===== config.mk =====
export PLATFORM = ihp-sg13g2
export DESIGN_NAME = pipeline_control
export DESIGN_NICKNAME = d
export VERILOG_FILES = /design/src/rtl/pipeline_control.sv
export SDC_FILE = /design/constraint.sdc
export NUM_CORES = 1
export LEC_CHECK = 0
export ABC_AREA = 1
export BUFFER_PORTS_ARGS = -buffer_cell sg13g2_buf_4
export CAP_MARGIN = 20
export CELL_PAD_IN_SITES_DETAIL_PLACEMENT = 1
export CELL_PAD_IN_SITES_GLOBAL_PLACEMENT = 1
export CORE_AREA = 25 25 88 91
export DETAILED_ROUTE_END_ITERATION = 16
export DIE_AREA = 0 0 113 116
export PLACE_DENSITY = 0.45
export SYNTH_ARGS = -nofsm -noshare
export SYNTH_HDL_FRONTEND = slang
export SYNTH_SLANG_ARGS = --single-unit

===== constraint.sdc =====
create_clock -name CLK -period 0.89 [get_ports CLK]
set_input_delay 0.178 -clock CLK [delete_from_list [all_inputs] [get_ports CLK]]
set_output_delay 0.178 -clock CLK [all_outputs]
set_load 0.05 [all_outputs]

===== src/rtl/pipeline_control.sv =====
// Stall/flush sequencer for the five-stage pipeline: drives latch en/flush pairs and PC enable.
// Optional stall/flush performance counters are built when PIPE_PERF_CNT_EN is defined.
module pipeline_control #(
    parameter int REG_W = 5,
    parameter int CNT_W = 32
) (
    input  logic             CLK,
    input  logic             nRST,
    input  logic             ihit,
    input  logic             dhit,
    input  logic             mem_dREN,
    input  logic             mem_dWEN,
    input  logic             mem_pcsrc,
    input  logic             ex_dREN,
    input  logic [REG_W-1:0] ex_Rt,
    input  logic [REG_W-1:0] id_Rs,
    input  logic [REG_W-1:0] id_Rt,
    input  logic             wb_halt,
    output logic             pc_en,
    output logic             fd_en,
    output logic             fd_flush,
    output logic             de_en,
    output logic             de_flush,
    output logic             em_en,
    output logic             em_flush,
    output logic             mw_en,
    output logic             mw_flush,
`ifdef PIPE_PERF_CNT_EN
    output logic [CNT_W-1:0] stall_cnt,
    output logic [CNT_W-1:0] flush_cnt,
`endif
    output logic             halted
);

    typedef enum logic {
        RUN    = 1'b0,
        HALTED = 1'b1
    } state_t;

    state_t state_r;
    state_t state_next_s;
    logic   mem_busy_s;
    logic   lu_haz_s;
    logic   pc_en_s, fd_en_s, fd_flush_s, de_en_s, de_flush_s;
    logic   em_en_s, em_flush_s, mw_en_s, mw_flush_s;

    assign mem_busy_s = (mem_dREN | mem_dWEN) & ~dhit;
    assign lu_haz_s   = ex_dREN & (ex_Rt != {REG_W{1'b0}}) &
                        ((ex_Rt == id_Rs) | (ex_Rt == id_Rt));

    // State register; HALTED is only left through reset.
    always_ff @(posedge CLK or negedge nRST) begin
        if (!nRST) begin
            state_r <= RUN;
        end else begin
            state_r <= state_next_s;
        end
    end

    // Priority decode of latch controls and next state.
    always_comb begin
        state_next_s = state_r;
        pc_en_s      = 1'b0;
        fd_en_s      = 1'b0;
        fd_flush_s   = 1'b0;
        de_en_s      = 1'b0;
        de_flush_s   = 1'b0;
        em_en_s      = 1'b0;
        em_flush_s   = 1'b0;
        mw_en_s      = 1'b0;
        mw_flush_s   = 1'b0;
        case (state_r)
            RUN: begin
                if (wb_halt) begin
                    state_next_s = HALTED;
                end else if (mem_busy_s) begin
                    state_next_s = RUN;
                end else if (mem_pcsrc) begin
                    // The branch in memory retires; everything younger is squashed.
                    pc_en_s    = 1'b1;
                    fd_en_s    = 1'b1;
                    fd_flush_s = 1'b1;
                    de_en_s    = 1'b1;
                    de_flush_s = 1'b1;
                    em_en_s    = 1'b1;
                    em_flush_s = 1'b1;
                    mw_en_s    = 1'b1;
                end else if (!ihit) begin
                    fd_en_s    = 1'b1;
                    fd_flush_s = 1'b1;
                    de_en_s    = 1'b1;
                    em_en_s    = 1'b1;
                    mw_en_s    = 1'b1;
                end else if (lu_haz_s) begin
                    de_en_s    = 1'b1;
                    de_flush_s = 1'b1;
                    em_en_s    = 1'b1;
                    mw_en_s    = 1'b1;
                end else begin
                    pc_en_s    = 1'b1;
                    fd_en_s    = 1'b1;
                    de_en_s    = 1'b1;
                    em_en_s    = 1'b1;
                    mw_en_s    = 1'b1;
                end
            end
            HALTED: begin
                state_next_s = HALTED;
            end
            default: begin
                state_next_s = RUN;
            end
        endcase
    end

    // Controls are same-cycle but forced low while reset is held.
    assign pc_en    = pc_en_s    & nRST;
    assign fd_en    = fd_en_s    & nRST;
    assign fd_flush = fd_flush_s & nRST;
    assign de_en    = de_en_s    & nRST;
    assign de_flush = de_flush_s & nRST;
    assign em_en    = em_en_s    & nRST;
    assign em_flush = em_flush_s & nRST;
    assign mw_en    = mw_en_s    & nRST;
    assign mw_flush = mw_flush_s & nRST;
    assign halted   = (state_r == HALTED);

`ifdef PIPE_PERF_CNT_EN
    logic             stall_s;
    logic             flush_s;
    logic [CNT_W-1:0] stall_cnt_r;
    logic [CNT_W-1:0] flush_cnt_r;

    // Classify the current RUN cycle for the counters.
    always_comb begin
        stall_s = 1'b0;
        flush_s = 1'b0;
        if ((state_r == RUN) && !wb_halt) begin
            stall_s = mem_busy_s | (!mem_pcsrc & (!ihit | lu_haz_s));
            flush_s = !mem_busy_s & mem_pcsrc;
        end else begin
            stall_s = 1'b0;
            flush_s = 1'b0;
        end
    end

    // Saturating activity counters.
    always_ff @(posedge CLK or negedge nRST) begin
        if (!nRST) begin
            stall_cnt_r <= {CNT_W{1'b0}};
            flush_cnt_r <= {CNT_W{1'b0}};
        end else begin
            if (stall_s && (stall_cnt_r != {CNT_W{1'b1}})) begin
                stall_cnt_r <= stall_cnt_r + {{(CNT_W-1){1'b0}}, 1'b1};
            end
            if (flush_s && (flush_cnt_r != {CNT_W{1'b1}})) begin
                flush_cnt_r <= flush_cnt_r + {{(CNT_W-1){1'b0}}, 1'b1};
            end
        end
    end

    assign stall_cnt = stall_cnt_r;
    assign flush_cnt = flush_cnt_r;
`endif

endmodule


===== ihp-sg13g2_excerpts/config.mk =====
# Excerpt of ihp-sg13g2/config.mk
# A value set with ?= is a default, which the design's own settings replace.
export DONT_USE_CELLS += \
sg13g2_lgcp_1 \
sg13g2_sighold \
sg13g2_slgcp_1 \
sg13g2_dfrbp_2
export IO_PLACER_V ?= Metal2
export IO_PLACER_H ?= Metal3
export CORE_MARGIN ?= 17.5
export PLACE_DENSITY ?= 0.65
export MIN_ROUTING_LAYER    ?= Metal2
export MAX_ROUTING_LAYER    ?= Metal5

===== ihp-sg13g2_excerpts/tech.lef =====
# Excerpt of ihp-sg13g2/lef/sg13g2_tech.lef
LAYER Metal2
  TYPE ROUTING ;
  DIRECTION VERTICAL ;
  PITCH 0.48 ;
  WIDTH 0.20 ;
END Metal2
LAYER Metal3
  TYPE ROUTING ;
  DIRECTION HORIZONTAL ;
  PITCH 0.42 ;
  WIDTH 0.20 ;
END Metal3
LAYER Metal4
  TYPE ROUTING ;
  DIRECTION VERTICAL ;
  PITCH 0.48 ;
  WIDTH 0.20 ;
END Metal4
LAYER Metal5
  TYPE ROUTING ;
  DIRECTION HORIZONTAL ;
  PITCH 0.42 ;
  WIDTH 0.20 ;
END Metal5
# Excerpt of ihp-sg13g2/lef/sg13g2_stdcell.lef
SITE CoreSite
  CLASS CORE ;
  SIZE 0.48 BY 3.78 ;
END CoreSite

===== ihp-sg13g2_excerpts/setRC.tcl =====
# Excerpt of ihp-sg13g2/setRC.tcl
# Resistance in kohm and capacitance in pF, per um of wire. Final timing uses extracted values instead.
set_layer_rc -layer Metal2 -resistance 2.53519E-03 -capacitance 1.69121E-04
set_layer_rc -layer Metal3 -resistance 1.54329E-03 -capacitance 1.82832E-04
set_layer_rc -layer Metal4 -resistance 6.31424E-04 -capacitance 1.66454E-04
set_layer_rc -layer Metal5 -resistance 6.84051E-04 -capacitance 8.57431E-05
set_wire_rc -signal -resistance 2.07259E-03 -capacitance 1.73072E-04
set_wire_rc -clock -resistance 2.48603E-03 -capacitance 1.44812E-04

===== ihp-sg13g2_excerpts/cells.lib =====
/* An excerpt, not the whole library; the values are those that the flow read. Cells: for some kinds
   of gate, the type with the most total area after synthesis (run 1). It also covers part of the
   worst setup path after layout (run 1). Delay tables are given for some arcs of that path, cut to
   the rows and columns near its slews and loads. Where several tables fit an arc's edges, the
   slowest sets its delay; tables that set no delay on this path are left out. Other cells,
   attributes and tables are omitted. */
/* ihp-sg13g2/lib/sg13g2_stdcell_typ_1p20V_25C.lib */
library (sg13g2_stdcell_typ_1p20V_25C) {
  delay_model : table_lookup;
  capacitive_load_unit (1,pf);
  leakage_power_unit : "1pW";
  time_unit : "1ns";
  voltage_unit : "1V";
  nom_temperature : 25;
  nom_voltage : 1.2;
  operating_conditions (sg13g2_stdcell_typ_1p20V_25C) {
    process : 1;
    temperature : 25;
    voltage : 1.2;
  }
  lu_table_template (TIMING_DELAY_7x7ds1) {
    variable_1 : input_net_transition;
    variable_2 : total_output_net_capacitance;
  }
  cell (sg13g2_a21oi_2) {
    area : 14.5152;
    pin (Y) {
      direction : "output";
      function : "!((A1*A2)+B1)";
      timing () {
        related_pin : "B1";
        timing_sense : negative_unate;
        timing_type : combinational;
        when : "(A1 * !A2)";
        cell_rise (TIMING_DELAY_7x7ds1) {
          index_1 ("0.0186, 0.0966");
          index_2 ("0.001, 0.0468");
          values ( \
            "0.0401992, 0.177198", \
            "0.0660543, 0.212434" \
          );
        }
      }
    }
    pin (A1) {
      direction : "input";
      capacitance : 0.00581304;
    }
    pin (A2) {
      direction : "input";
      capacitance : 0.00608028;
    }
    pin (B1) {
      direction : "input";
      capacitance : 0.00564011;
    }
  }
  cell (sg13g2_buf_8) {
    area : 23.5872;
    pin (X) {
      direction : "output";
      function : "A";
      timing () {
        related_pin : "A";
        timing_sense : positive_unate;
        timing_type : combinational;
        cell_rise (TIMING_DELAY_7x7ds1) {
          index_1 ("0.0186, 0.0966");
          index_2 ("0.001, 0.1872");
          values ( \
            "0.0558704, 0.128711", \
            "0.0936785, 0.167695" \
          );
        }
      }
    }
    pin (A) {
      direction : "input";
      capacitance : 0.00856578;
    }
  }
  cell (sg13g2_dfrbpq_1) {
    area : 48.9888;
    cell_leakage_power : 510.516;
    pin (Q) {
      direction : "output";
      function : "IQ";
    }
    pin (CLK) {
      direction : "input";
      capacitance : 0.00276968;
    }
    pin (D) {
      direction : "input";
      capacitance : 0.00141962;
    }
    pin (RESET_B) {
      direction : "input";
      capacitance : 0.00508666;
    }
    ff (IQ,IQN) {
      clear : "RESET_B'";
      clocked_on : "CLK";
      next_state : "D";
    }
  }
  cell (sg13g2_inv_1) {
    area : 5.4432;
    cell_leakage_power : 63.0032;
    pin (Y) {
      direction : "output";
      function : "!(A)";
    }
    pin (A) {
      direction : "input";
      capacitance : 0.00286745;
    }
  }
  cell (sg13g2_inv_2) {
    area : 7.2576;
    pin (Y) {
      direction : "output";
      function : "!(A)";
      timing () {
        related_pin : "A";
        timing_sense : negative_unate;
        timing_type : combinational;
        cell_fall (TIMING_DELAY_7x7ds1) {
          index_1 ("0.0186, 0.0966");
          index_2 ("0.001, 0.0468, 0.078");
          values ( \
            "0.0173028, 0.0716669, 0.106156", \
            "0.0342181, 0.117249, 0.15504" \
          );
        }
      }
    }
    pin (A) {
      direction : "input";
      capacitance : 0.00567488;
    }
  }
  cell (sg13g2_nand2_1) {
    area : 7.2576;
    cell_leakage_power : 81.2456;
    pin (Y) {
      direction : "output";
      function : "!(A*B)";
    }
    pin (A) {
      direction : "input";
      capacitance : 0.00288593;
    }
    pin (B) {
      direction : "input";
      capacitance : 0.00297812;
    }
  }
  cell (sg13g2_nand2_2) {
    area : 10.8864;
    pin (Y) {
      direction : "output";
      function : "!(A*B)";
      timing () {
        related_pin : "A";
        timing_sense : negative_unate;
        timing_type : combinational;
        cell_rise (TIMING_DELAY_7x7ds1) {
          index_1 ("0.0186, 0.0966, 0.174");
          index_2 ("0.001, 0.0468, 0.078");
          values ( \
            "0.0204448, 0.0866931, 0.130066", \
            "0.0389719, 0.129352, 0.17423", \
            "0.0479238, 0.162963, 0.213153" \
          );
        }
      }
    }
    pin (A) {
      direction : "input";
      capacitance : 0.00559162;
    }
    pin (B) {
      direction : "input";
      capacitance : 0.00571313;
    }
  }
  cell (sg13g2_nor2_1) {
    area : 7.2576;
    cell_leakage_power : 82.9235;
    pin (Y) {
      direction : "output";
      function : "!(A+B)";
    }
    pin (A) {
      direction : "input";
      capacitance : 0.00304068;
    }
    pin (B) {
      direction : "input";
      capacitance : 0.00291906;
    }
  }
  cell (sg13g2_or2_1) {
    area : 9.072;
    pin (X) {
      direction : "output";
      function : "(A+B)";
      timing () {
        related_pin : "B";
        timing_sense : positive_unate;
        timing_type : combinational;
        cell_fall (TIMING_DELAY_7x7ds1) {
          index_1 ("0.0186, 0.0966");
          index_2 ("0.001, 0.0234, 0.039");
          values ( \
            "0.0860163, 0.150795, 0.186651", \
            "0.117977, 0.183621, 0.219802" \
          );
        }
      }
    }
    pin (A) {
      direction : "input";
      capacitance : 0.00246875;
    }
    pin (B) {
      direction : "input";
      capacitance : 0.00229712;
    }
  }
  cell (sg13g2_xnor2_1) {
    area : 14.5152;
    cell_leakage_power : 194.767;
    pin (Y) {
      direction : "output";
      function : "!(A^B)";
    }
    pin (A) {
      direction : "input";
      capacitance : 0.00562179;
    }
    pin (B) {
      direction : "input";
      capacitance : 0.00508831;
    }
  }
}

Use of the excerpt's cells after synthesis (run 1)
- cells by type (library cell ; count ; area of all instances (sq um)):
    xnor2_1 ; 7 ; 101.6
    nand2_1 ; 12 ; 87.1
    dfrbpq_1 ; 1 ; 49.0
    nor2_1 ; 6 ; 43.5
    inv_1 ; 6 ; 32.7
    a21oi_2 ; 1 ; 14.5
    or2_1 ; 1 ; 9.1
    other types (9) ; 13 ; 137.9
    total ; 47 ; 475.4

Cell delays on the worst setup path of the routed design (run 1)
With extracted wires. A load is pins plus wire; the timer also models wire resistance, so a delay can differ from the table's value at that load.
- path kind: input-to-output
- input arrival: 0.1780 ns
- arcs (library cell ; timing arc ; edge in and out ; wire delay to the input (ns) ; slew at the input (ns) ; output load (pF) ; cell delay (ns)):
    buf_8 ; A -> X ; fall -> fall ; 0.0002 ; 0.0003 ; 0.0030 ; 0.0550
    or2_1 ; B -> X ; fall -> fall ; 0.0000 ; 0.0162 ; 0.0053 ; 0.0974
    or3_2 ; A -> X ; fall -> fall ; 0.0000 ; 0.0334 ; 0.0199 ; 0.2096
    buf_1 ; A -> X ; fall -> fall ; 0.0002 ; 0.0656 ; 0.0060 ; 0.0849
    a21oi_2 ; B1 -> Y ; fall -> rise ; 0.0000 ; 0.0291 ; 0.0134 ; 0.0810
    inv_2 ; A -> Y ; rise -> fall ; 0.0002 ; 0.0791 ; 0.0074 ; 0.0410
    nand2_2 ; A -> Y ; fall -> rise ; 0.0001 ; 0.0270 ; 0.0098 ; 0.0356
    buf_8 ; A -> X ; rise -> rise ; 0.0001 ; 0.0352 ; 0.0545 ; 0.0844
- arrival time: 0.8688 ns
- required time: 0.7120 ns
- path slack: -0.1568 ns

==> reports/metrics.csv, run 1 <==
metric,value,unit
syn_area_per_cell,10.11,µm²
Worst Skew,0,ns
Setup Buffers After CTS,0,
outcome,"finished, violations left",
IO Port Bufs,32,
vias post-DR,344,
router iterations before antenna repair,3,
sequential area share after synthesis,10.31,%
NetSw,41.96,µW
WP data required,0.71,ns
Leakage Power,0.1865,µW
area of the multi-input gates,404.6,µm²
Critical Path Fanout Max,4,
Worst-path clk slew,0,ns
first-pass GRT wire length,3081,µm
CP Class,in -> out,
ratio of cells with drive above 1 in the final layout,62.35,%
crit path DAT,0.87,ns
max-cap check violation count,0,
vias in the first global route,435,
max reg flops,1,
antenna cell count,0,
die area,0.01311,mm²
die width,113,µm
combinational power,120,µW
I/O pin count,34,
R2R cell count,1,
antenna violations before repair,0,
max-fanout violation count,0,
Area Overhead vs Synth,143.1,%
Worst Hold End,halted,
Tapcells,0,
Setup WS post-layout,-0.1568,ns
setup violation total in the final timing report,8,
syn_nets,71,
"commonest non-fill, non-tap cell in the layout",buf_4,
logic gate share of total power,68.6,%
VDD IR-drop max,1794,µV
WL/cell,23.78,µm
Total GRT Usage,2.184,%
vias per cell,4.047,
Nets,111,
clock latency on the worst-skew pair,0,ns
Worst Tran Pin Value,0.1240,ns
post-route minimum period,1.047,ns
seq pwr,55.1,µW
Crit. End Element,primary output,
fin. max-slew vios,0,
DP HPWL,1898,µm
post-route core utilization,28.82,%
Worst slew margin,95.06,%
crit start category,input port,
Initial Utilization,11.86,%
WL final,2021,µm
FF-to-FF Start,halted,
most frequent cells in the layout,"23 x buf_4, 9 x buf_8, 8 x nand2_2",
Int Pwr,133.6,µW
Place WS,-0.1849,ns
min-delay worst type,reg -> reg,
GP Congestion,0.5180,
Yosys reg bits,1,
std cell rows,17,
drt first-iter violations,14,
largest power group,combinational logic,
unrepaired setup endpoints after global routing,true,
DRC errors left,0,
Fin. Hold Viols,0,
Power Density,152.0,mW/mm²
mapped cell area,475.4,µm²
Antenna Nets Post-Route,0,
worst hold path cell count,1,
Sw Share,23.88,%
sequential power share,31.3,%
synthesized instance count,47,
yosys warns,1,
Fmax,955.3,MHz
Final Cycle Share,117.6,%
Reg2Reg Setup Slack,0.49,ns
largest net degree at the start of global routing,5,
Netlist cell types,16,
failing checks,setup timing,
GRT overflow,0,
filler instances,300,
hold path startpoint,halted,
r2r endpoint,halted,
die height,116,µm
sequential cell area,50.80,µm²
core area,0.004010,mm²
## power groups by stage
stage	combinational, µW	sequential [µW]	clock (µW)
5_1_grt	134	55.1	0
4_1_cts	117	55.1	0
3_5_place_dp	111	55.1	0
3_3_place_gp	110	55.1	0
2_1_floorplan	38.8	55.1	0
## metrics by stage
step / instances / TNS [ns] / hold WS, ns / total power, µW / area (µm²)
finish: 85 / -0.9416 / 0.3110 / 175.7 / 1156
global route: 85 / -1.328 / 0.3326 / 188.7 / 1156
CTS: 85 / -0.9628 / 0.3138 / 172.1 / 1136
detailed placement: 85 / -1.199 / 0.3087 / 165.9 / 1002
global placement: 85 / -1.215 / 0.3057 / 165.1 / 1002
floorplan: 47 / -1.209 / 0.2751 / 93.86 / 506.2
## cells in the mapped netlist (all sizes together)
master / instances / area (µm²)
xnor2: 7 / 101.6
nor2: 7 / 54.43
nand3: 1 / 9.072
or3: 1 / 14.52
dfrbpq: 1 / 48.99
xor2: 3 / 43.55
a21oi: 2 / 23.59
nand2: 12 / 87.09
tielo: 1 / 7.258
inv: 6 / 32.66
buf: 3 / 21.77
nor3: 1 / 9.072
or2: 1 / 9.072
nor2b: 1 / 12.70
## metal layers
layer | global-route usage (%) | wire (µm) | vias up
Metal1 | - | - | 213
Metal3 | 3.807 | 985 | 0
Metal5 | 0 | 0 | -
Metal2 | 5.028 | 1036 | 131
Metal4 | 0 | 0 | 0
## worst max path at each step
stage | start | to | slack (ns) | cells past startpoint
after floorplan | halted | fd_en | -0.26 | 5
final | wb_halt | fd_en | -0.16 | 8
after detailed placement | wb_halt | de_flush | -0.18 | 7
after CTS | wb_halt | fd_en | -0.15 | 8
after global routing | wb_halt | fd_en | -0.21 | 8
after global placement | ex_Rt[0] | fd_en | -0.19 | 10
## worst max-delay path, stage by stage
cell	delay, ns
buf_8	0.06
or2_1	0.10
or3_2	0.21
buf_1	0.08
a21oi_2	0.08
inv_2	0.04
nand2_2	0.04
buf_8	0.08
## logic make-up (layout without fill, tap and decap cells)
group                  after synthesis  count (layout)  share of synthesized area [%]
AND/OR/NAND/NOR                     24              24                          41.22
other                                1               1                          1.527
XOR/XNOR                            10              10                          30.53
AO/OA/AOI/OAI                        2               2                          4.962
buffers and inverters                9              47                          11.45
flip-flops                           1               1                          10.31
## cell type report
| class | instances | area share (%) |
|---|---|---|
| repair buffers | 41 | 56.36 |
| tie cells | 1 | 0.6279 |
| multi-input cells | 36 | 35.01 |
| inverters | 6 | 3.611 |
| flip-flops and latches | 1 | 4.396 |
## repair_timing
action | 4_1_cts | 5_1_grt
pin swaps | 5 | 3
hold buffers | 0 | 0
resized for setup | 19 | 4
endpoints found under the setup margin | 8 | 8
Power figures use the tool's default switching activity.
==> inputs of run 2 (changes only) <==
PLACE_DENSITY = 0.47   (was 0.45)
clock period = 0.9 ns   (was 0.89 ns; I/O delays follow)
==> run 2 against run 1 <==
  * The flow still finishes with violations (setup timing)
  * Largest power group unchanged
  * Worst setup slack better by 0.010 ns
  * Total power is 4.2% lower
  * Critical path type unchanged
  * Global-route usage hardly changed
  * Die area stayed put
==> reports/metrics.csv, run 2 (synthesized netlist as in run 1, its figures left out) <==
metric,value,unit
Critical Path Fanout Max,3,
DRC errors left,0,
die area,0.01311,mm²
Total GRT Usage,2.231,%
max-cap check violation count,0,
fin. max-slew vios,0,
post-route core utilization,27.78,%
Final Cycle Share,116.3,%
Fin. Hold Viols,0,
Initial Utilization,11.86,%
CP Class,in -> out,
WL Metal4,0,µm
ratio of cells with drive above 1 in the final layout,61.18,%
IO Port Bufs,32,
largest net degree at the start of global routing,4,
antenna cell count,0,
Post-Place Cells,84,
Setup WS post-layout,-0.1468,ns
cts hold-fix bufs,0,
Metal2 wire length,846,µm
drt first-iter violations,12,
GRT overflow,0,
combinational power,114,µW
I/O pin count,34,
die width,113,µm
DP HPWL,1976,µm
seq pwr,54.5,µW
die height,116,µm
GP Congestion,0.5259,
Fmax,955.3,MHz
max-fanout violation count,0,
most frequent cells in the layout,"26 x buf_4, 9 x nand2_2, 8 x buf_8",
core area,0.004010,mm²
Leakage Power,0.1822,µW
post-route minimum period,1.047,ns
Worst-path clk slew,0,ns
R2R cell count,1,
logic gate share of total power,67.5,%
Tapcells,0,
crit start category,input port,
router iterations before antenna repair,2,
Metal3 WL,1244,µm
vias in the first global route,465,
max reg flops,1,
antenna violations before repair,0,
Crit. End Element,primary output,
WL/cell,24.60,µm
first-pass GRT wire length,3168,µm
clock latency on the worst-skew pair,0,ns
crit path DAT,0.87,ns
failing checks,setup timing,
unrepaired setup endpoints after global routing,true,
Int Pwr,127.3,µW
Worst Skew,0,ns
Worst Tran Pin Value,0.1239,ns
Power Density,151.1,mW/mm²
outcome,"finished, violations left",
Place WS,-0.1925,ns
Nets,111,
vias post-DR,351,
Antenna Nets Post-Route,0,
std cell rows,17,
Final Non-Filler Cells,85,
largest power group,combinational logic,
VDD IR-drop max,453.4,µV
Worst slew margin,95.06,%
min-delay worst type,reg -> reg,
sequential power share,32.4,%
WL final,2091,µm
worst hold margin,0.3085,ns
NetSw,40.83,µW
"commonest non-fill, non-tap cell in the layout",buf_4,
Sw Share,24.26,%
Final TNS setup,-1.021,ns
WP data required,0.72,ns
setup violation total in the final timing report,8,
worst hold path cell count,1,
vias per cell,4.129,
Area Overhead vs Synth,134.4,%
[run 2: cell count changes in the layout (fill, tap and decap cells not counted)]
| cell | change |
|---|---|
| inv_4 | -1 |
| nor2_2 | -2 |
| buf_1 | -1 |
| nand2_2 | +1 |
| nor2_1 | +2 |
| nand2_1 | -1 |
| buf_16 | -1 |
| inv_1 | +1 |
| buf_8 | -1 |
| buf_4 | +3 |
[run 2: repair_timing]
| item | CTS | global route |
|---|---|---|
| cloned | 0 | 0 |
| endpoints found under the setup margin | 8 | 8 |
| hold endpoints to repair | 0 | 0 |
| gates resized for setup | 9 | 6 |
| setup buffers | 0 | 1 |
| pin swaps | 2 | 9 |
[run 2: final cells by class]
class                   count  area, µm²
fillers                   323       2896
inverters                   6      36.29
flip-flops and latches      1      50.80
repair buffers             41      618.7
multi-input cells          36      401.0
tie cells                   1      7.258
[run 2: critical path: stages]
cell and delay [ns]:
buf_4 0.06, or2_1 0.11, or3_2 0.19, buf_4 0.09, nor2_2 0.06, inv_2 0.05, nand2_2 0.05, buf_8 0.09
[run 2: power groups by stage]
stage               registers, µW  logic [µW]  clock network (µW)
floorplan                    54.5        38.3                   0
global placement             54.5         109                   0
detailed placement           54.5         110                   0
CTS                          54.5         111                   0
global route                 54.4         125                   0
[run 2: metrics by stage]
step | cell area [µm²] | power [µW]
floorplan | 506.2 | 92.82
global placement | 1002 | 163.7
detailed placement | 1002 | 164.3
CTS | 1078 | 165.9
global route | 1114 | 179.9
finish | 1114 | 168.3
[run 2: path summary, 6_finish.rpt]
path	from	end	slack (ns)
setup reg to reg	halted	halted	0.51
max in group asynchronous	nRST	halted	0.46
setup / recovery	wb_halt	pc_en	-0.15
hold / removal	halted	halted	0.31
hold reg to reg	halted	halted	0.31
min in group asynchronous	nRST	halted	0.42
[run 2: per-layer routing]
layer	GRT usage (%)	up-vias	share of wire, %
Metal5	0	-	0
Metal3	4.619	0	59
Metal2	4.219	137	40
Metal1	-	214	-
Metal4	0	0	0
